**src/rtl/uart_fifo_loopback.sv**
```systemverilog
// uart_fifo_loopback: UART receiver that checks each frame, queues good bytes in a FIFO and echoes them on TX
module uart_fifo_loopback #(
    parameter int CLK_FREQ   = 50000000,
    parameter int UART_BPS   = 115200,
    parameter int DATA_BITS  = 8,
    parameter int PARITY     = 0,
    parameter int STOP_BITS  = 1,
    parameter int FIFO_DEPTH = 16
) (
    input  logic                          sys_clk,
    input  logic                          sys_rst,
    input  logic                          uart_rxd,
    input  logic                          tx_hold,
    output logic                          uart_txd,
    output logic [$clog2(FIFO_DEPTH):0]   fifo_level,
    output logic [7:0]                    frame_err_cnt,
    output logic [7:0]                    parity_err_cnt,
    output logic [7:0]                    ovf_cnt
);
    localparam int BAUD_CNT = CLK_FREQ / UART_BPS;
    localparam int CW = $clog2(BAUD_CNT);
    localparam int AW = $clog2(FIFO_DEPTH);
    localparam int LW = AW + 1;
    localparam logic [CW-1:0] BAUD_END = CW'(BAUD_CNT - 1);
    localparam logic [CW-1:0] HALF_END = CW'(BAUD_CNT / 2 - 1);
    localparam logic [2:0] LAST_BIT = 3'(DATA_BITS - 1);
    localparam logic [2:0] S_IDLE   = 3'd0;
    localparam logic [2:0] S_START  = 3'd1;
    localparam logic [2:0] S_DATA   = 3'd2;
    localparam logic [2:0] S_PARITY = 3'd3;
    localparam logic [2:0] S_STOP   = 3'd4;

    logic rx_s1, rx_s2, rx_prev, rx_fall;
    logic [2:0] rx_state;
    logic [CW-1:0] rx_cnt;
    logic [2:0] rx_bit;
    logic [DATA_BITS-1:0] rx_shr;
    logic rx_par, rx_stop, rx_done;
    logic par_bad, rx_good, push, pop, full, empty;
    logic [DATA_BITS-1:0] mem [FIFO_DEPTH];
    logic [AW-1:0] wptr, rptr;
    logic [2:0] tx_state;
    logic [CW-1:0] tx_cnt;
    logic [2:0] tx_bit;
    logic [DATA_BITS-1:0] tx_shr;
    logic tx_par, tx_sb, tx_end;

    assign rx_fall = rx_prev & ~rx_s2;
    assign par_bad = (PARITY != 0) && ((^{rx_shr, rx_par}) != (PARITY == 1));
    assign rx_good = rx_done & rx_stop & ~par_bad;
    assign full    = fifo_level == LW'(FIFO_DEPTH);
    assign empty   = fifo_level == '0;
    assign pop     = (tx_state == S_IDLE) & ~empty & ~tx_hold;
    assign push    = rx_good & (~full | pop);
    assign tx_end  = tx_cnt == BAUD_END;

    // Bring the asynchronous RX pin into the clock domain and keep a delayed copy for edge detection
    always_ff @(posedge sys_clk) begin
        if (sys_rst) begin
            rx_s1   <= 1'b1;
            rx_s2   <= 1'b1;
            rx_prev <= 1'b1;
        end else begin
            rx_s1   <= uart_rxd;
            rx_s2   <= rx_s1;
            rx_prev <= rx_s2;
        end
    end

    // RX deserialiser: mid-bit sampling, returns to IDLE right after the stop sample
    always_ff @(posedge sys_clk) begin
        if (sys_rst) begin
            rx_state <= S_IDLE;
            rx_cnt   <= '0;
            rx_bit   <= '0;
            rx_shr   <= '0;
            rx_par   <= 1'b0;
            rx_stop  <= 1'b1;
            rx_done  <= 1'b0;
        end else begin
            rx_done <= 1'b0;
            rx_cnt  <= rx_cnt + 1'b1;
            case (rx_state)
                S_IDLE: begin
                    rx_cnt <= '0;
                    if (rx_fall) rx_state <= S_START;
                end
                S_START: if (rx_cnt == HALF_END) begin
                    rx_cnt   <= '0;
                    rx_bit   <= '0;
                    rx_state <= rx_s2 ? S_IDLE : S_DATA;
                end
                S_DATA: if (rx_cnt == BAUD_END) begin
                    rx_cnt <= '0;
                    rx_shr <= {rx_s2, rx_shr[DATA_BITS-1:1]};
                    rx_bit <= rx_bit + 1'b1;
                    if (rx_bit == LAST_BIT) rx_state <= (PARITY != 0) ? S_PARITY : S_STOP;
                end
                S_PARITY: if (rx_cnt == BAUD_END) begin
                    rx_cnt   <= '0;
                    rx_par   <= rx_s2;
                    rx_state <= S_STOP;
                end
                S_STOP: if (rx_cnt == BAUD_END) begin
                    rx_stop  <= rx_s2;
                    rx_done  <= 1'b1;
                    rx_state <= S_IDLE;
                end
                default: rx_state <= S_IDLE;
            endcase
        end
    end

    // Error and overflow counters, saturating at 255; a framing error masks any parity error
    always_ff @(posedge sys_clk) begin
        if (sys_rst) begin
            frame_err_cnt  <= '0;
            parity_err_cnt <= '0;
            ovf_cnt        <= '0;
        end else begin
            if (rx_done && !rx_stop && frame_err_cnt != 8'hFF) frame_err_cnt <= frame_err_cnt + 1'b1;
            if (rx_done && rx_stop && par_bad && parity_err_cnt != 8'hFF) parity_err_cnt <= parity_err_cnt + 1'b1;
            if (rx_good && full && !pop && ovf_cnt != 8'hFF) ovf_cnt <= ovf_cnt + 1'b1;
        end
    end

    // FIFO storage; contents need no reset since the pointers define validity
    always_ff @(posedge sys_clk) begin
        if (push) mem[wptr] <= rx_shr;
    end

    // FIFO pointers and occupancy; a pop on a full FIFO frees the slot a same-cycle push uses
    always_ff @(posedge sys_clk) begin
        if (sys_rst) begin
            wptr       <= '0;
            rptr       <= '0;
            fifo_level <= '0;
        end else begin
            if (push) wptr <= wptr + 1'b1;
            if (pop) rptr <= rptr + 1'b1;
            fifo_level <= fifo_level + LW'(push) - LW'(pop);
        end
    end

    // TX serialiser: pops in IDLE and walks start, data, parity and stop bits of BAUD_CNT cycles each
    always_ff @(posedge sys_clk) begin
        if (sys_rst) begin
            tx_state <= S_IDLE;
            tx_cnt   <= '0;
            tx_bit   <= '0;
            tx_shr   <= '0;
            tx_par   <= 1'b0;
            tx_sb    <= 1'b0;
        end else begin
            tx_cnt <= tx_end ? '0 : tx_cnt + 1'b1;
            case (tx_state)
                S_IDLE: begin
                    tx_cnt <= '0;
                    if (pop) begin
                        tx_shr   <= mem[rptr];
                        tx_par   <= (^mem[rptr]) ^ (PARITY == 1);
                        tx_bit   <= '0;
                        tx_sb    <= 1'b0;
                        tx_state <= S_START;
                    end
                end
                S_START: if (tx_end) tx_state <= S_DATA;
                S_DATA: if (tx_end) begin
                    tx_shr <= tx_shr >> 1;
                    tx_bit <= tx_bit + 1'b1;
                    if (tx_bit == LAST_BIT) tx_state <= (PARITY != 0) ? S_PARITY : S_STOP;
                end
                S_PARITY: if (tx_end) tx_state <= S_STOP;
                S_STOP: if (tx_end) begin
                    tx_sb <= 1'b1;
                    if (tx_sb == 1'(STOP_BITS - 1)) tx_state <= S_IDLE;
                end
                default: tx_state <= S_IDLE;
            endcase
        end
    end

    // Registered line driver, one cycle behind the TX state so the start bit follows the pop by a cycle
    always_ff @(posedge sys_clk) begin
        if (sys_rst) uart_txd <= 1'b1;
        else uart_txd <= (tx_state == S_START) ? 1'b0 :
                         (tx_state == S_DATA) ? tx_shr[0] :
                         (tx_state == S_PARITY) ? tx_par : 1'b1;
    end
endmodule

```
**config.mk**
```make
export PLATFORM = ihp-sg13g2
export DESIGN_NAME = uart_fifo_loopback
export DESIGN_NICKNAME = d
export VERILOG_FILES = /design/src/rtl/uart_fifo_loopback.sv
export SDC_FILE = /design/constraint.sdc
export NUM_CORES = 1
export LEC_CHECK = 0
export BUFFER_PORTS_ARGS = -buffer_cell sg13g2_buf_2
export CORE_UTILIZATION = 60
export DETAILED_ROUTE_END_ITERATION = 12
export PLACE_DENSITY_LB_ADDON = 0.2
export SLEW_MARGIN = 10
export SYNTH_ARGS = -nofsm -noshare
export SYNTH_HDL_FRONTEND = slang
export SYNTH_SLANG_ARGS = --single-unit
```
**constraint.sdc**
```tcl
create_clock -name sys_clk -period 4.2 [get_ports sys_clk]
set_input_delay 0.42 -clock sys_clk [delete_from_list [all_inputs] [get_ports sys_clk]]
set_output_delay 0.42 -clock sys_clk [all_outputs]
set_load 0.01 [all_outputs]
```
Word-level counts from Yosys, hierarchy flattened
Memories as Yosys holds them, arrays and structs flattened. A register that Yosys moved wholly into a read port is not among the register bits.
Index checks and enable logic that the tools add are counted.
{"block": "totals", "reg_bits": 83, "wordCells": 136, "inputBits": 4, "output_inout_bits": 30, "ramBits": 128, "n_memories": 1}
{"block": "op_classes", "n_bitwise": 11, "n_addsub": 10, "n_reduce_logical": 25, "n_eq_ne": 29, "muxes": 39}
{"name": "mem", "words": 16, "width": 8, "rd": 1, "rd_clocked_by_memory_dff": 1, "wr": 1, "line_no": "40", "text": "logic [DATA_BITS-1:0] mem [FIFO_DEPTH];"}
{"op": "two-way mux 3 bit", "n": 17}
{"op": "case mux 3 bit (5 select lines)", "n": 2}
{"op": "case mux 9 bit (3 select lines)", "n": 1}
{"op": "inequality test 2 bit, second input constant", "n": 13}
{"op": "adder 9 x 1 -> 9 bit, second input constant", "n": 2}
{"op": "equality test 9 bit, second input constant", "n": 2}
{"op": "two-way mux 9 bit", "n": 2}
{"op": "adder 8 x 1 -> 8 bit, second input constant", "n": 2}
{"op": "two-way mux 8 bit", "n": 2}
{"op": "inequality test 8 bit, second input constant", "n": 2}
{"op": "case mux 8 bit (2 select lines)", "n": 1}
{"op": "equality test 3 x 2 -> 1 bit, second input constant", "n": 4}
{"op": "equality test 3 bit, second input constant", "n": 4}
{"op": "case mux 3 bit (2 select lines)", "n": 2}
{"op": "equality test 9 x 8 -> 1 bit, second input constant", "n": 1}
{"op": "AND reduction 3 bit", "n": 3}
{"op": "adder 4 x 1 -> 4 bit, second input constant", "n": 2}
{"op": "two-way mux 1 bit", "n": 8}
{"op": "two-way mux 4 bit", "n": 2}
{"op": "XOR reduction 8 bit", "n": 1}
{"op": "AND reduction 7 bit", "n": 1}
{"op": "adder 3 x 1 -> 3 bit, second input constant", "n": 2}
{"op": "equality test 3 x 1 -> 1 bit, second input constant", "n": 2}
{"op": "zero test 3 bit", "n": 2}
{"op": "other kinds (16)", "n": 34}

Longest topological paths before layout
Gate-level depths: netlist (run 1).
{"block": "depth", "word_depth": 8, "depth_mapped": 11, "mapped_depth_nobuf": 8}

Worst setup path after synthesis (run 1)
OpenSTA, ideal clock, no wires.
{"block": "synth_timing", "path_type": "input to register", "from": "in tx_hold", "to": "mem mem[10][3]", "t_required_ns": 4.078, "setup_ns": 0.122, "n_path_buf": 2, "slack_ns": 2.640, "arrival_time_ns": 1.438, "stages": 9, "path_cell_list": "or4_1 -> buf_4 -> nand3_1 -> nand2_2 -> inv_4 -> nand3_1 -> nor3_2 -> buf_8 -> mux2_1"}
{"block": "synth_between", "elab_chain_cells": 6}
{"item": "from (decl)", "line_no": "13", "text": "input logic tx_hold,"}
{"item": "NOT 1 bit", "line_no": "53", "text": "assign pop = (tx_state == S_IDLE) & ~empty & ~tx_hold;"}
{"item": "AND 1 bit", "line_no": "53"}
{"item": "OR 1 bit", "line_no": "54", "text": "assign push = rx_good & (~full | pop);"}
{"item": "AND 1 bit", "line_no": "54"}
{"item": "two-way mux 1 bit", "line_no": "129", "text": "if (push) mem[wptr] <= rx_shr;"}
{"item": "two-way mux 1 bit (not written as such)", "line_no": "129"}
{"item": "to (decl)", "line_no": "40"}
No other way between the ends.

==> results of run 1 <==
## layer usage
metal,part of all wire [%],vias up,global-route usage (%)
Metal3,44,100,13.35
Metal2,54,2822,21.40
Metal1,-,3475,-
Metal4,1.8,0,0
Metal5,0,-,0
## final timing paths
check	from	endpoint	slack, ns	cells past startpoint
worst max register to register	flip-flop	tx_par	2.01	10
worst max-delay path	flip-flop	tx_par	2.01	10
worst min-delay path	rx_s1	rx_s2	0.29	1
worst min register to register	rx_s1	rx_s2	0.29	1
## critical path: cells and delay by family (launching register included)
kind | cells | cell delay (ns)
AO/OA/AOI/OAI | 1 | 0.13
XOR/XNOR | 2 | 0.25
buffers and inverters | 2 | 0.71
flip-flops | 1 | 0.24
multiplexers | 1 | 0.33
AND/OR/NAND/NOR | 4 | 0.40
## cell usage in the layout (no fill, tap or decap), types with 5 or more instances in the layout
master           count
sg13g2_nand2b_1      7
sg13g2_and2_1       18
sg13g2_buf_16       28
sg13g2_a22oi_1      15
sg13g2_nor2_1       77
sg13g2_nand4_1      10
sg13g2_a21o_1        6
sg13g2_dfrbpq_1    215
sg13g2_a221oi_1      6
sg13g2_nor3_2        8
sg13g2_mux4_1       30
sg13g2_a21oi_1      36
sg13g2_o21ai_1      19
sg13g2_mux2_1      137
sg13g2_nor3_1       18
sg13g2_nand3_1      17
sg13g2_nor2b_1      10
sg13g2_tiehi       215
sg13g2_buf_2        25
sg13g2_nand2_1      55
sg13g2_inv_1        25
sg13g2_buf_8         5
sg13g2_xnor2_1      26
sg13g2_buf_1        48
sg13g2_tielo         8
sg13g2_or2_1        11
sg13g2_xor2_1       20
## state kept, by name (all words and copies together), names as in the netlist, 4 cells and up, named ones only
register / cells
fifo_level: 5
frame_err_cnt: 8
mem: 128
ovf_cnt: 8
rptr: 4
rx_cnt: 9
rx_shr: 8
tx_cnt: 9
tx_shr: 8
wptr: 4
## logic make-up after synthesis
| logic type | after synthesis | share of synthesized area [%] |
|---|---|---|
| DFF | 215 | 55.81 |
| and+or+nand+nor | 252 | 11.71 |
| xor gates and xnor gates | 46 | 3.538 |
| other | 2 | 0.07691 |
| muxes | 167 | 19.23 |
| buffers and inverters | 106 | 5.191 |
| AOI/OAI and AO/OA | 83 | 4.448 |
## report_power, final
part | switching (W) | internal, W
sequential | 0.0000509 | 0.00285
combinational | 0.000220 | 0.000161
clock | 0.000570 | 0.00105
## metrics by stage
stage	hold slack [ns]	area (sq um)
floorplan	0.2665	20480
global placement	0.2880	20210
detailed placement	0.2873	20210
CTS	0.2983	21610
global route	0.3097	21610
finish	0.2926	21610
## layout make-up
type / instances / area, sq um
flip-flops and latches: 215 / 10530
fillers: 1316 / 9106
multi-input cells: 548 / 7347
tie cells: 223 / 1618
clock buffers: 33 / 1388
repair buffers: 73 / 575.2
inverters: 25 / 141.5
clock inverters: 1 / 5.443
==> results.md, run 1 <==
Clock tree:
- Counting the buffers created by CTS gives 32.
- TritonCTS built the clock tree.
- The number of hold buffers added after cts is 0.
- Counting every sink on the clock net gives 215.
- The root buffer selected by CTS is sg13g2_buf_8.
- After clock tree synthesis, the setup repair step added 0 buffers.
- In this run, post-CTS repair resized a total of 0 instances.
- The clock passes through at most 3 buffers.
- The number of H-tree levels is 2.
- Clock latency on the worst-skew pair, taken at its later pin, is around 0.3 ns.
- Clock-pin slew was measured on the worst setup and hold paths at 0.03 ns.

Detailed routing:
- The number of DRC violations after detailed routing is 0.
- The length of routed wiring on Metal2 is ~15 mm.
- The first detailed-routing pass ran for 4 iterations.
- The residual antenna-violating net count after detailed routing is 0.
- For this block, the routed nets add up to 28.37 mm of wire.
- The detailed router finished its first iteration with 237 violations.
- The Metal4 layer wire length in the routed design is roughly 500 um.
- Using the TritonRoute via totals, the vias-per-cell ratio works out to 5.722.
- Across all layers, the routed design uses 6397 vias.
- After detailed routing, the average wire length per cell comes to 25.37 um.
- Summed over all nets, wire length on Metal3 after detailed routing comes to approximately 12 mm.

Synth:
- In this run, distinct cell masters in the synthesized netlist total 40.
- The share of the yosys chip area belonging to registers is 55.81%.
- After synthesis, the cell types taking the most area are sg13g2_dfrbpq_1 56%, sg13g2_mux2_1 13%, sg13g2_mux4_1 6.1%, sg13g2_nor2_1 3.0%, sg13g2_nand2_1 2.1%.
- After technology mapping, the gate count stands at 871.
- The synthesized design contains 215 register bits.
- The largest area contributor in the netlist is sg13g2_dfrbpq_1.
- The most used standard cell by instance count after synthesis is sg13g2_dfrbpq_1.
- The commonest cells after synthesis are 215 x sg13g2_dfrbpq_1, 137 x sg13g2_mux2_1, 77 x sg13g2_nor2_1.
- The area fraction of the dominant cell type after synthesis is 55.81%.
- The number of warnings reported in the yosys synthesis log is 1.
- The mapped cell area is 18870 sq um.
- The most common flop cell mapped by yosys is sg13g2_dfrbpq_1.
- The average cell area after synthesis is roughly 22 sq um.

Cells and area:
- The net count reported at finish is 1122.
- The growth of design area from synthesis to finish is 14.49%.
- The utilization of the core after routing is 70.35%.
- The share of cells above drive strength 1 is roughly 7%.
- The post-route non-filler standard cell count is 1118.
- The number of antenna diodes in the final layout is 0.

STA:
- The maximum operating frequency is 457.1 MHz.
- Setup violations remaining at the end of the flow were counted as 0.
- The final-report hold violation count is 0.
- The number of pins with negative max-slew slack in the final report was 0.
- The routed design could run at a clock period as short as 2.188 ns.
- Setup repair after global routing left no endpoint under its margin.
- The number of max-fanout violations in the final report is 0.
- On the final layout, the worst clock skew is 0.007319 ns.
- The share of the clock period used by the worst path after layout is 52.08%.
- Measured against its own limit, the worst slew margin works out to 60.68%.
- The transition time at the pin with the least slew margin is around 0.99 ns.
- The total negative slack for setup checks is 0 ns.
- Setup slack on the critical path of the routed design comes to 2.012 ns.

Placement:
- The count of buffers added on input and output ports is 25.
- Including well taps, the total number of placed cells is 1084.
- Routability-driven placement finished with a final weighted congestion of ~0.44.
- The pre-CTS setup slack is 1.927 ns.
- The wire-length estimate of the detail-placed layout is 20.98 mm.

Power:
- Power spread over the standard cell area amounts to 227.1 nW/um^2.
- The worst-case IR drop observed on VDD is between 3 and 4 mV.
- Summed over all cells, the static leakage comes to 698.1 nW.
- The sum of internal, switching and leakage power is ~0.005 W.

Global routing:
- The total overflow left after global routing is 0.
- The via count of the first global-routing pass is 6762.
- The aggregate global-route resource usage is 8.480%.
- The initial antenna violation count is 0.
- The global-route wire length before repair is roughly 45 mm.
- The pin count of the biggest net entering global routing is 9.

Critical path:
- The worst setup path is captured at a flip-flop.
- The sort of element at the start of the critical path is a flip-flop.
- The critical path goes through buf_1, buf_1, mux4_1, a22oi_1, and2_1, xor2_1, xnor2_1, nor2_1, and3_1, nor3_2.
- The slowest stage of the critical path belongs to the cell sg13g2_buf_1.
- The class of the most critical setup path is reg2reg.
- Data on the critical path arrives at its endpoint at between 2 and 2.5 ns.
- The data required time at the worst endpoint is 4.37 ns.
- Of all nets on the critical path, the largest fanout is 8.
- In this design, the critical path's most frequently occurring cell is sg13g2_buf_1.
- The biggest cell delay along the critical path is 0.41 ns.

Worst hold path:
- The tightest min-delay check is of the reg2reg type.

Floorplan:
- The area of the die is 45090 sq um.
- After floorplanning, the core was sized to cover slightly above 30000 sq um.
- The effective utilization at floorplan is 61.45%.
- During I/O placement, the number of pins put on the boundary was 34.
- The number of well taps is 0.
- The floorplan has 46 rows.
- The height of the chip is 212.4 um.
- From left edge to right edge, the die measures 212.4 um.

Status:
- The run finished with clean final reports.

Job:
- The count of max-cap constraint violations is 0.
Note: power is estimated with default switching activity, not from simulation.
==> run 2, diff against run 1 <==
CORE_UTILIZATION = 55   (was 60)
clock period = 2 ns   (was 4.2 ns; I/O delays follow)
==> results.md, run 2 (synthesis gave the netlist of run 1 again) <==
STA:
- The share of the clock period used by the worst path after layout was 88.33% (+36 points).
- The transition time at the pin with the least slew margin came to 0.3276 ns (-0.6582 ns).
- The maximum operating frequency is 566.0 MHz (+24%).
- The clock period minus worst slack is 1.767 ns (-0.4209 ns).
- The total negative slack for setup checks was 0 ns (unchanged).
- The number of pins with negative max-slew slack in the final report is 0 (unchanged).
- The worst hold-check slack is 0.06827 ns (-0.2243 ns).
- The number of endpoints failing setup at the final stage is 0 (unchanged).
- The number of max-fanout violations in the final report is 0 (unchanged).
- The worst clock skew came to 0.004313 ns (-0.003006 ns).
- The max-slew headroom at the worst pin came to 86.93% (+26 points).
- Setup repair after global routing left no endpoint under its margin.
- The final-report hold violation count is 0 (unchanged).

Cells and area:
- The largest registers in the layout are mem x128, rx_cnt x9, tx_cnt x9.
- The number of antenna repair diodes is 0 (unchanged).
- The share of cells above drive strength 1 is 7.916% (+0.94 points).
- In the layout the commonest cells are 215 x sg13g2_dfrbpq_1, 215 x sg13g2_tiehi, 137 x sg13g2_mux2_1, 77 x sg13g2_nor2_1, 56 x sg13g2_buf_1.
- The register with the most flip-flops is mem.
- The growth of design area from synthesis to finish is 15.75%.
- The post-route non-filler standard cell count came to 1137 (+1.7%).
- The number of fill cells is 1560 (+19%).
- The utilization of the core after routing was 65.15% (-5.2 points).
- The net count reported at finish was 1141 (+1.7%).
- The flip-flop count of the largest register after layout is 128 (unchanged).

Detailed routing:
- The residual antenna-violating net count after detailed routing is 0 (unchanged).
- The total wirelength of the detailed-routed design is 29.33 mm (+3.4%).
- The detailed-route wire length per cell came to 25.79 um (+1.7%).
- The total Metal3 wirelength after detailed routing is 13.33 mm (+7.0%).
- The number of DRC violations after detailed routing is 0 (unchanged).
- The Metal4 layer wire length in the routed design is 353 um (-29%).
- The via density per instance is 5.656 (-1.1%).
- The via count was 6431 (+0.53%).
- Signal routing reaches up to Metal4.
- The number of iterations in the first detailed-routing pass is 4 (unchanged).
- The number of violations reported at the end of detailed-routing iteration 0 came to 181 (-24%).
- The length of routed wiring on Metal2 is 15.64 mm (+1.6%).

Power:
- The maximum ir drop on the vdd rail came to 5.673 mV (+69%).
- The total power per unit cell area was 472.1 nW/um^2 (+110%).
- The leakage power is 856.4 nW (+23%).
- The sum of internal, switching and leakage power came to 0.01031 W (+110%).

Floorplan:
- The height of the chip was 220.2 um (+3.7%).
- The area of the die is 48510 sq um (+7.6%).
- The I/O pin count is 34 (unchanged).
- The number of standard-cell rows in the floorplan is 48 (+4.3%).
- The number of well taps came to 0 (unchanged).
- The effective utilization at floorplan is 56.29% (-5.2 points).
- The core area is 33530 sq um (+9.2%).
- The horizontal die dimension came to 220.2 um (+3.7%).

Status:
- The flow ran to the end, and the final reports show no timing, DRC or antenna violations.

Critical path:
- The kind of end point of the critical path is a flip-flop.
- The worst-case reg-to-reg path depth came to 8 (-2).
- The maximum fanout encountered on the critical timing path is 7 (-1).
- Tracing the worst setup path back leads to its startpoint at tx_state[2].
- The setup slack of the most critical reg-to-reg path is 0.23 ns (-1.78 ns).
- The class of the most critical setup path is reg2reg.
- The sort of element at the start of the critical path is a flip-flop.
- The origin of the critical flop-to-flop path is tx_state[2].
- The end of the worst register-to-register path is mem[7][6].
- The arrival time of data at the critical path endpoint is 1.95 ns (-0.41 ns).
- The termination of the worst setup path is mem[7][6].
- The data required time at the worst endpoint is 2.18 ns (-2.19 ns).

Clock tree:
- The total number of clock tree sinks is 215 (unchanged).
- The clock transition time at the flip-flop clock pins of the worst setup and hold paths is 0.03 ns (about the same).
- The CTS tree is done.
- The number of H-tree levels is 2 (unchanged).
- The number of buffers between clock root and the deepest sink is 3 (unchanged).
- The total CTS buffers came to 32 (unchanged).
- The clock latency at the later pin of the worst-skew pair is 0.30 ns (about the same).
- The root buffer selected by CTS is sg13g2_buf_8.

Placement:
- The last weighted congestion value of the routability-driven placer is 0.4355 (unchanged).
- The sum of net half-perimeters after detailed placement is 21.52 mm (+2.6%).
- The number of I/O port buffers is 25 (unchanged).
- The number of instances in the placed design is 1103 (+1.8%).

Global routing:
- The initial antenna violation count is 0 (unchanged).
- The pin count of the biggest net entering global routing came to 9 (unchanged).
- The global-route wire length before repair is 46.20 mm (+2.3%).
- The via count of the first global-routing pass came to 6893 (+1.9%).
- The aggregate global-route resource usage is 8.092% (-0.39 points).
- The remaining global-route overflow came to 0 (unchanged).

Job:
- The count of max-cap constraint violations was 0 (unchanged).

Worst hold path:
- The min-delay analysis places its worst path in the category in2reg.
run 2: cell count changes in the layout (fill, tap and decap cells not counted):
cell,previous run,this run
sg13g2_buf_8,5,9
sg13g2_nor4_2,2,3
sg13g2_buf_2,25,30
sg13g2_buf_4,0,2
sg13g2_buf_1,48,56
sg13g2_nor4_1,3,2
run 2: critical path, cell delays in order, from the launching register on:
cell,delay (ns)
sg13g2_dfrbpq_1,0.22
sg13g2_or4_1,0.30
sg13g2_nand3_1,0.09
sg13g2_nand2_2,0.16
sg13g2_nor2_2,0.15
sg13g2_nand2_2,0.13
sg13g2_nor3_2,0.26
sg13g2_buf_8,0.17
sg13g2_mux2_1,0.16
run 2: routing by layer:
layer	GRT usage, %	vias to the layer above
Metal2	19.51	2853
Metal4	0	0
Metal5	0	-
Metal3	13.44	60
Metal1	-	3518
run 2: worst min path at each step:
stage / from / slack, ns / cells after the start / end
floorplan: rx_s1 / 0.27 / 1 / rx_s2
global placement: rx_s1 / 0.28 / 1 / rx_s2
detailed placement: rx_s1 / 0.28 / 1 / rx_s2
CTS: uart_rxd / 0.05 / 2 / rx_s1
global route: uart_rxd / 0.04 / 2 / rx_s1
finish: uart_rxd / 0.07 / 2 / rx_s1
run 2: area by class of cell:
| cell class | count | area (sq um) | area share (%) |
|---|---|---|---|
| repair buffers | 92 | 802.0 | 3.671 |
| multi-input cells | 548 | 7357 | 33.68 |
| flip-flops and latches | 215 | 10530 | 48.21 |
| inverters | 25 | 141.5 | 0.6478 |
| tie cells | 223 | 1618 | 7.409 |
| clock inverters | 1 | 5.443 | 0.02492 |
| clock buffers | 33 | 1388 | 6.354 |
run 2: power breakdown:
part / switching (W) / internal (W) / total (W)
clock: 0.00121 / 0.00221 / 0.00341
sequential: 0.0000955 / 0.00599 / 0.00609
combinational: 0.000470 / 0.000341 / 0.000811
total: 0.00177 / 0.00854 / 0.0103
run 2: stage by stage:
step / worst slack, ns / instance area (sq um)
floorplan: 0.5650 / 20480
global placement: 0.1531 / 20440
detailed placement: 0.1266 / 20440
CTS: 0.09711 / 21830
global route: 0.09738 / 21850
finish: 0.2334 / 21850
run 2: what timing repair did:
item,in CTS,in global routing
endpoints found under the hold margin,0,0
setup buffers,0,0
resized for setup,0,1
endpoints found under the setup margin,0,6
hold buffers,0,0
==> run 3, diff against run 2 <==
CORE_UTILIZATION = 56   (was 55)
CTS_BUF_LIST = sg13g2_buf_4   (was default)
==> results.md, run 3 (synthesis gave the netlist of run 1 again) <==
STA:
- The number of endpoints failing setup at the final stage is 0 (unchanged).
- The worst clock skew is 0.01959 ns (+0.01528 ns).
- Setup repair after global routing left no endpoint under its margin.
- The total negative slack for setup checks is 0 ns (unchanged).
- The maximum operating frequency came to 559.5 MHz (-1.2%).
- The worst hold-check slack is 0.2941 ns (+0.2258 ns).
- The final-report hold violation count is 0 (unchanged).
- The number of pins with negative max-slew slack in the final report is 0 (unchanged).
- The transition time at the pin with the least slew margin came to 0.4052 ns (+0.07756 ns).
- The share of the clock period used by the worst path after layout is 89.37% (+1.0 points).
- The clock period minus worst slack is 1.787 ns (+0.02072 ns).
- The max-slew headroom at the worst pin is 83.84% (-3.1 points).
- The number of max-fanout violations in the final report is 0 (unchanged).

Critical path:
- The signal on the critical path passes through buf_8, buf_2, mux2_1, o21ai_1, nor2_1, or2_1, a221oi_1, or3_1, a21oi_1, nor3_2.
- The kind of end point of the critical path is a flip-flop.
- In this design, the largest share of critical-path delay is due to compound AO/OA/AOI/OAI gates.
- The class of the most critical setup path is reg2reg.
- The maximum fanout encountered on the critical timing path is 7 (unchanged).
- The number of buffer and inverter instances along the worst setup path is 2 (+1).
- The master of the slowest instance on the critical path is sg13g2_a221oi_1.
- The sort of element at the start of the critical path is a flip-flop.
- The data required time at the worst endpoint is 2.24 ns (+0.06 ns).
- The biggest cell delay along the critical path was 0.26 ns (-0.04 ns).
- The arrival time of data at the critical path endpoint is 2.03 ns (+0.08 ns).

Power:
- The sum of internal, switching and leakage power is 0.008887 W (-14%).
- The total power per unit cell area is 417.7 nW/um^2 (-12%).
- The maximum ir drop on the vdd rail is 4.148 mV (-27%).
- The leakage power is 845.3 nW (-1.3%).

Clock tree:
- The number of H-tree levels is 3 (+1).
- The clock latency at the later pin of the worst-skew pair is 0.38 ns (+0.08 ns).
- The CTS tree is done.
- The number of buffers between clock root and the deepest sink is 3 (unchanged).
- The root buffer cell chosen for the clock tree is sg13g2_buf_4.
- The clock transition time at the flip-flop clock pins of the worst setup and hold paths is 0.05 ns (+0.02 ns).
- The total setup buffers inserted after CTS is 0 (unchanged).
- The total CTS buffers is 47 (+47%).
- The total number of clock tree sinks is 215 (unchanged).

Cells and area:
- The register with the most flip-flops in the final layout is mem.
- The share of cells above drive strength 1 came to 10.05% (+2.1 points).
- The net count reported at finish is 1156 (+1.3%).
- The growth of design area from synthesis to finish is 12.72%.
- The number of antenna repair diodes came to 0 (unchanged).
- In the layout the commonest cells are 215 x sg13g2_dfrbpq_1, 215 x sg13g2_tiehi, 137 x sg13g2_mux2_1, 77 x sg13g2_nor2_1, 55 x sg13g2_nand2_1.
- The flip-flop count of the largest register after layout was 128 (unchanged).
- In the final layout, the registers with the most flip-flops are mem x128, rx_cnt x9, tx_cnt x9.
- The number of fill cells is 1590 (+1.9%).
- The utilization of the core after routing is 64.11% (-1.0 points).

Global routing:
- The via count of the first global-routing pass is 7005 (+1.6%).
- The aggregate global-route resource usage is 8.091% (about the same).
- The global-route wire length before repair is 45.58 mm (-1.3%).
- The remaining global-route overflow is 0 (unchanged).
- The pin count of the biggest net entering global routing is 9 (unchanged).
- The initial antenna violation count was 0 (unchanged).

Detailed routing:
- The total Metal3 wirelength after detailed routing is 13.33 mm (about the same).
- The residual antenna-violating net count after detailed routing is 0 (unchanged).
- The detailed-route wire length per cell is 24.41 um (-5.4%).
- The Metal4 layer wire length in the routed design was 235 um (-33%).
- The via density per instance was 5.555 (-1.8%).
- The length of routed wiring on Metal2 is 15.09 mm (-3.5%).
- The total wirelength of the detailed-routed design is 28.65 mm (-2.3%).
- The number of violations reported at the end of detailed-routing iteration 0 came to 236 (+30%).
- The number of DRC violations after detailed routing came to 0 (unchanged).
- The number of iterations in the first detailed-routing pass is 4 (unchanged).
- The via count is 6521 (+1.4%).

Floorplan:
- The area of the die came to 47780 sq um (-1.5%).
- The core area is 33180 sq um (-1.0%).
- The effective utilization at floorplan is 56.88% (+0.59 points).
- The height of the chip is 218.6 um (-0.76%).
- The number of standard-cell rows in the floorplan is 48 (unchanged).
- The horizontal die dimension is 218.6 um (-0.76%).
- The I/O pin count is 34 (unchanged).
- The number of well taps was 0 (unchanged).

Worst hold path:
- The min-delay analysis places its worst path in the category reg2reg.

Placement:
- The sum of net half-perimeters after detailed placement is 21.41 mm (-0.48%).
- The number of I/O port buffers was 25 (unchanged).
- The last weighted congestion value of the routability-driven placer is 0.4687 (+7.6%).

Job:
- The count of max-cap constraint violations is 0 (unchanged).

Status:
- The run finished with clean final reports.
==> run 3: cell count changes in the layout (fill, tap and decap cells not counted), moves of 2 or more <==
cell and change:
sg13g2_buf_4 +49, sg13g2_inv_2 +9, sg13g2_buf_16 -28, sg13g2_inv_1 +11, sg13g2_buf_8 -8, sg13g2_buf_1 -5
sg13g2_dlygate4sd3_1 +2, sg13g2_buf_2 +6
==> run 3: path summary, 6_finish.rpt <==
check             from      to  slack (ns)  cells past startpoint
min reg2reg      rx_s1   rx_s2        0.29                      1
min              rx_s1   rx_s2        0.29                      1
max          flip-flop  tx_par        0.21                     10
max reg2reg  flip-flop  tx_par        0.21                     10
==> run 3: final cells by class <==
| cell class | count | area [sq um] | area share (%) |
|---|---|---|---|
| Timing Repair Buffer | 92 | 782.0 | 3.676 |
| Sequential cell | 215 | 10530 | 49.51 |
| Clock buffer | 49 | 711.2 | 3.343 |
| Clock inverter | 22 | 141.5 | 0.6652 |
| Tie cell | 223 | 1618 | 7.608 |
| Inverter | 25 | 141.5 | 0.6652 |
| Multi-Input combinational cell | 548 | 7347 | 34.53 |
==> run 3: metal layers <==
metal / GRT usage, % / up-vias / share of wire (%)
Metal1: - / 3561 / -
Metal2: 19.12 / 2914 / 53
Metal3: 13.76 / 46 / 47
Metal4: 0 / 0 / 0.82
Metal5: 0 / - / 0
==> run 3: what timing repair did <==
item / CTS / global route
resized for setup: 0 / 0
endpoints found under the hold margin: 0 / 2
hold buffers: 0 / 2
==> run 3: power breakdown <==
part           internal, W  total [W]  switching, W
clock             0.000945    0.00200       0.00105
sequential         0.00597    0.00607      0.000108
combinational     0.000347   0.000816      0.000469
total              0.00726    0.00889       0.00163
==> run 3: per-stage QoR <==
stage / instances / area, sq um / setup WS [ns]
after global routing: 1174 / 21270 / 0.1129
after CTS: 1172 / 21240 / 0.2278
after detailed placement: 1101 / 20390 / 0.2645
after global placement: 1101 / 20390 / 0.3228
after floorplan: 1092 / 20480 / 0.5650
final: 1174 / 21270 / 0.2126
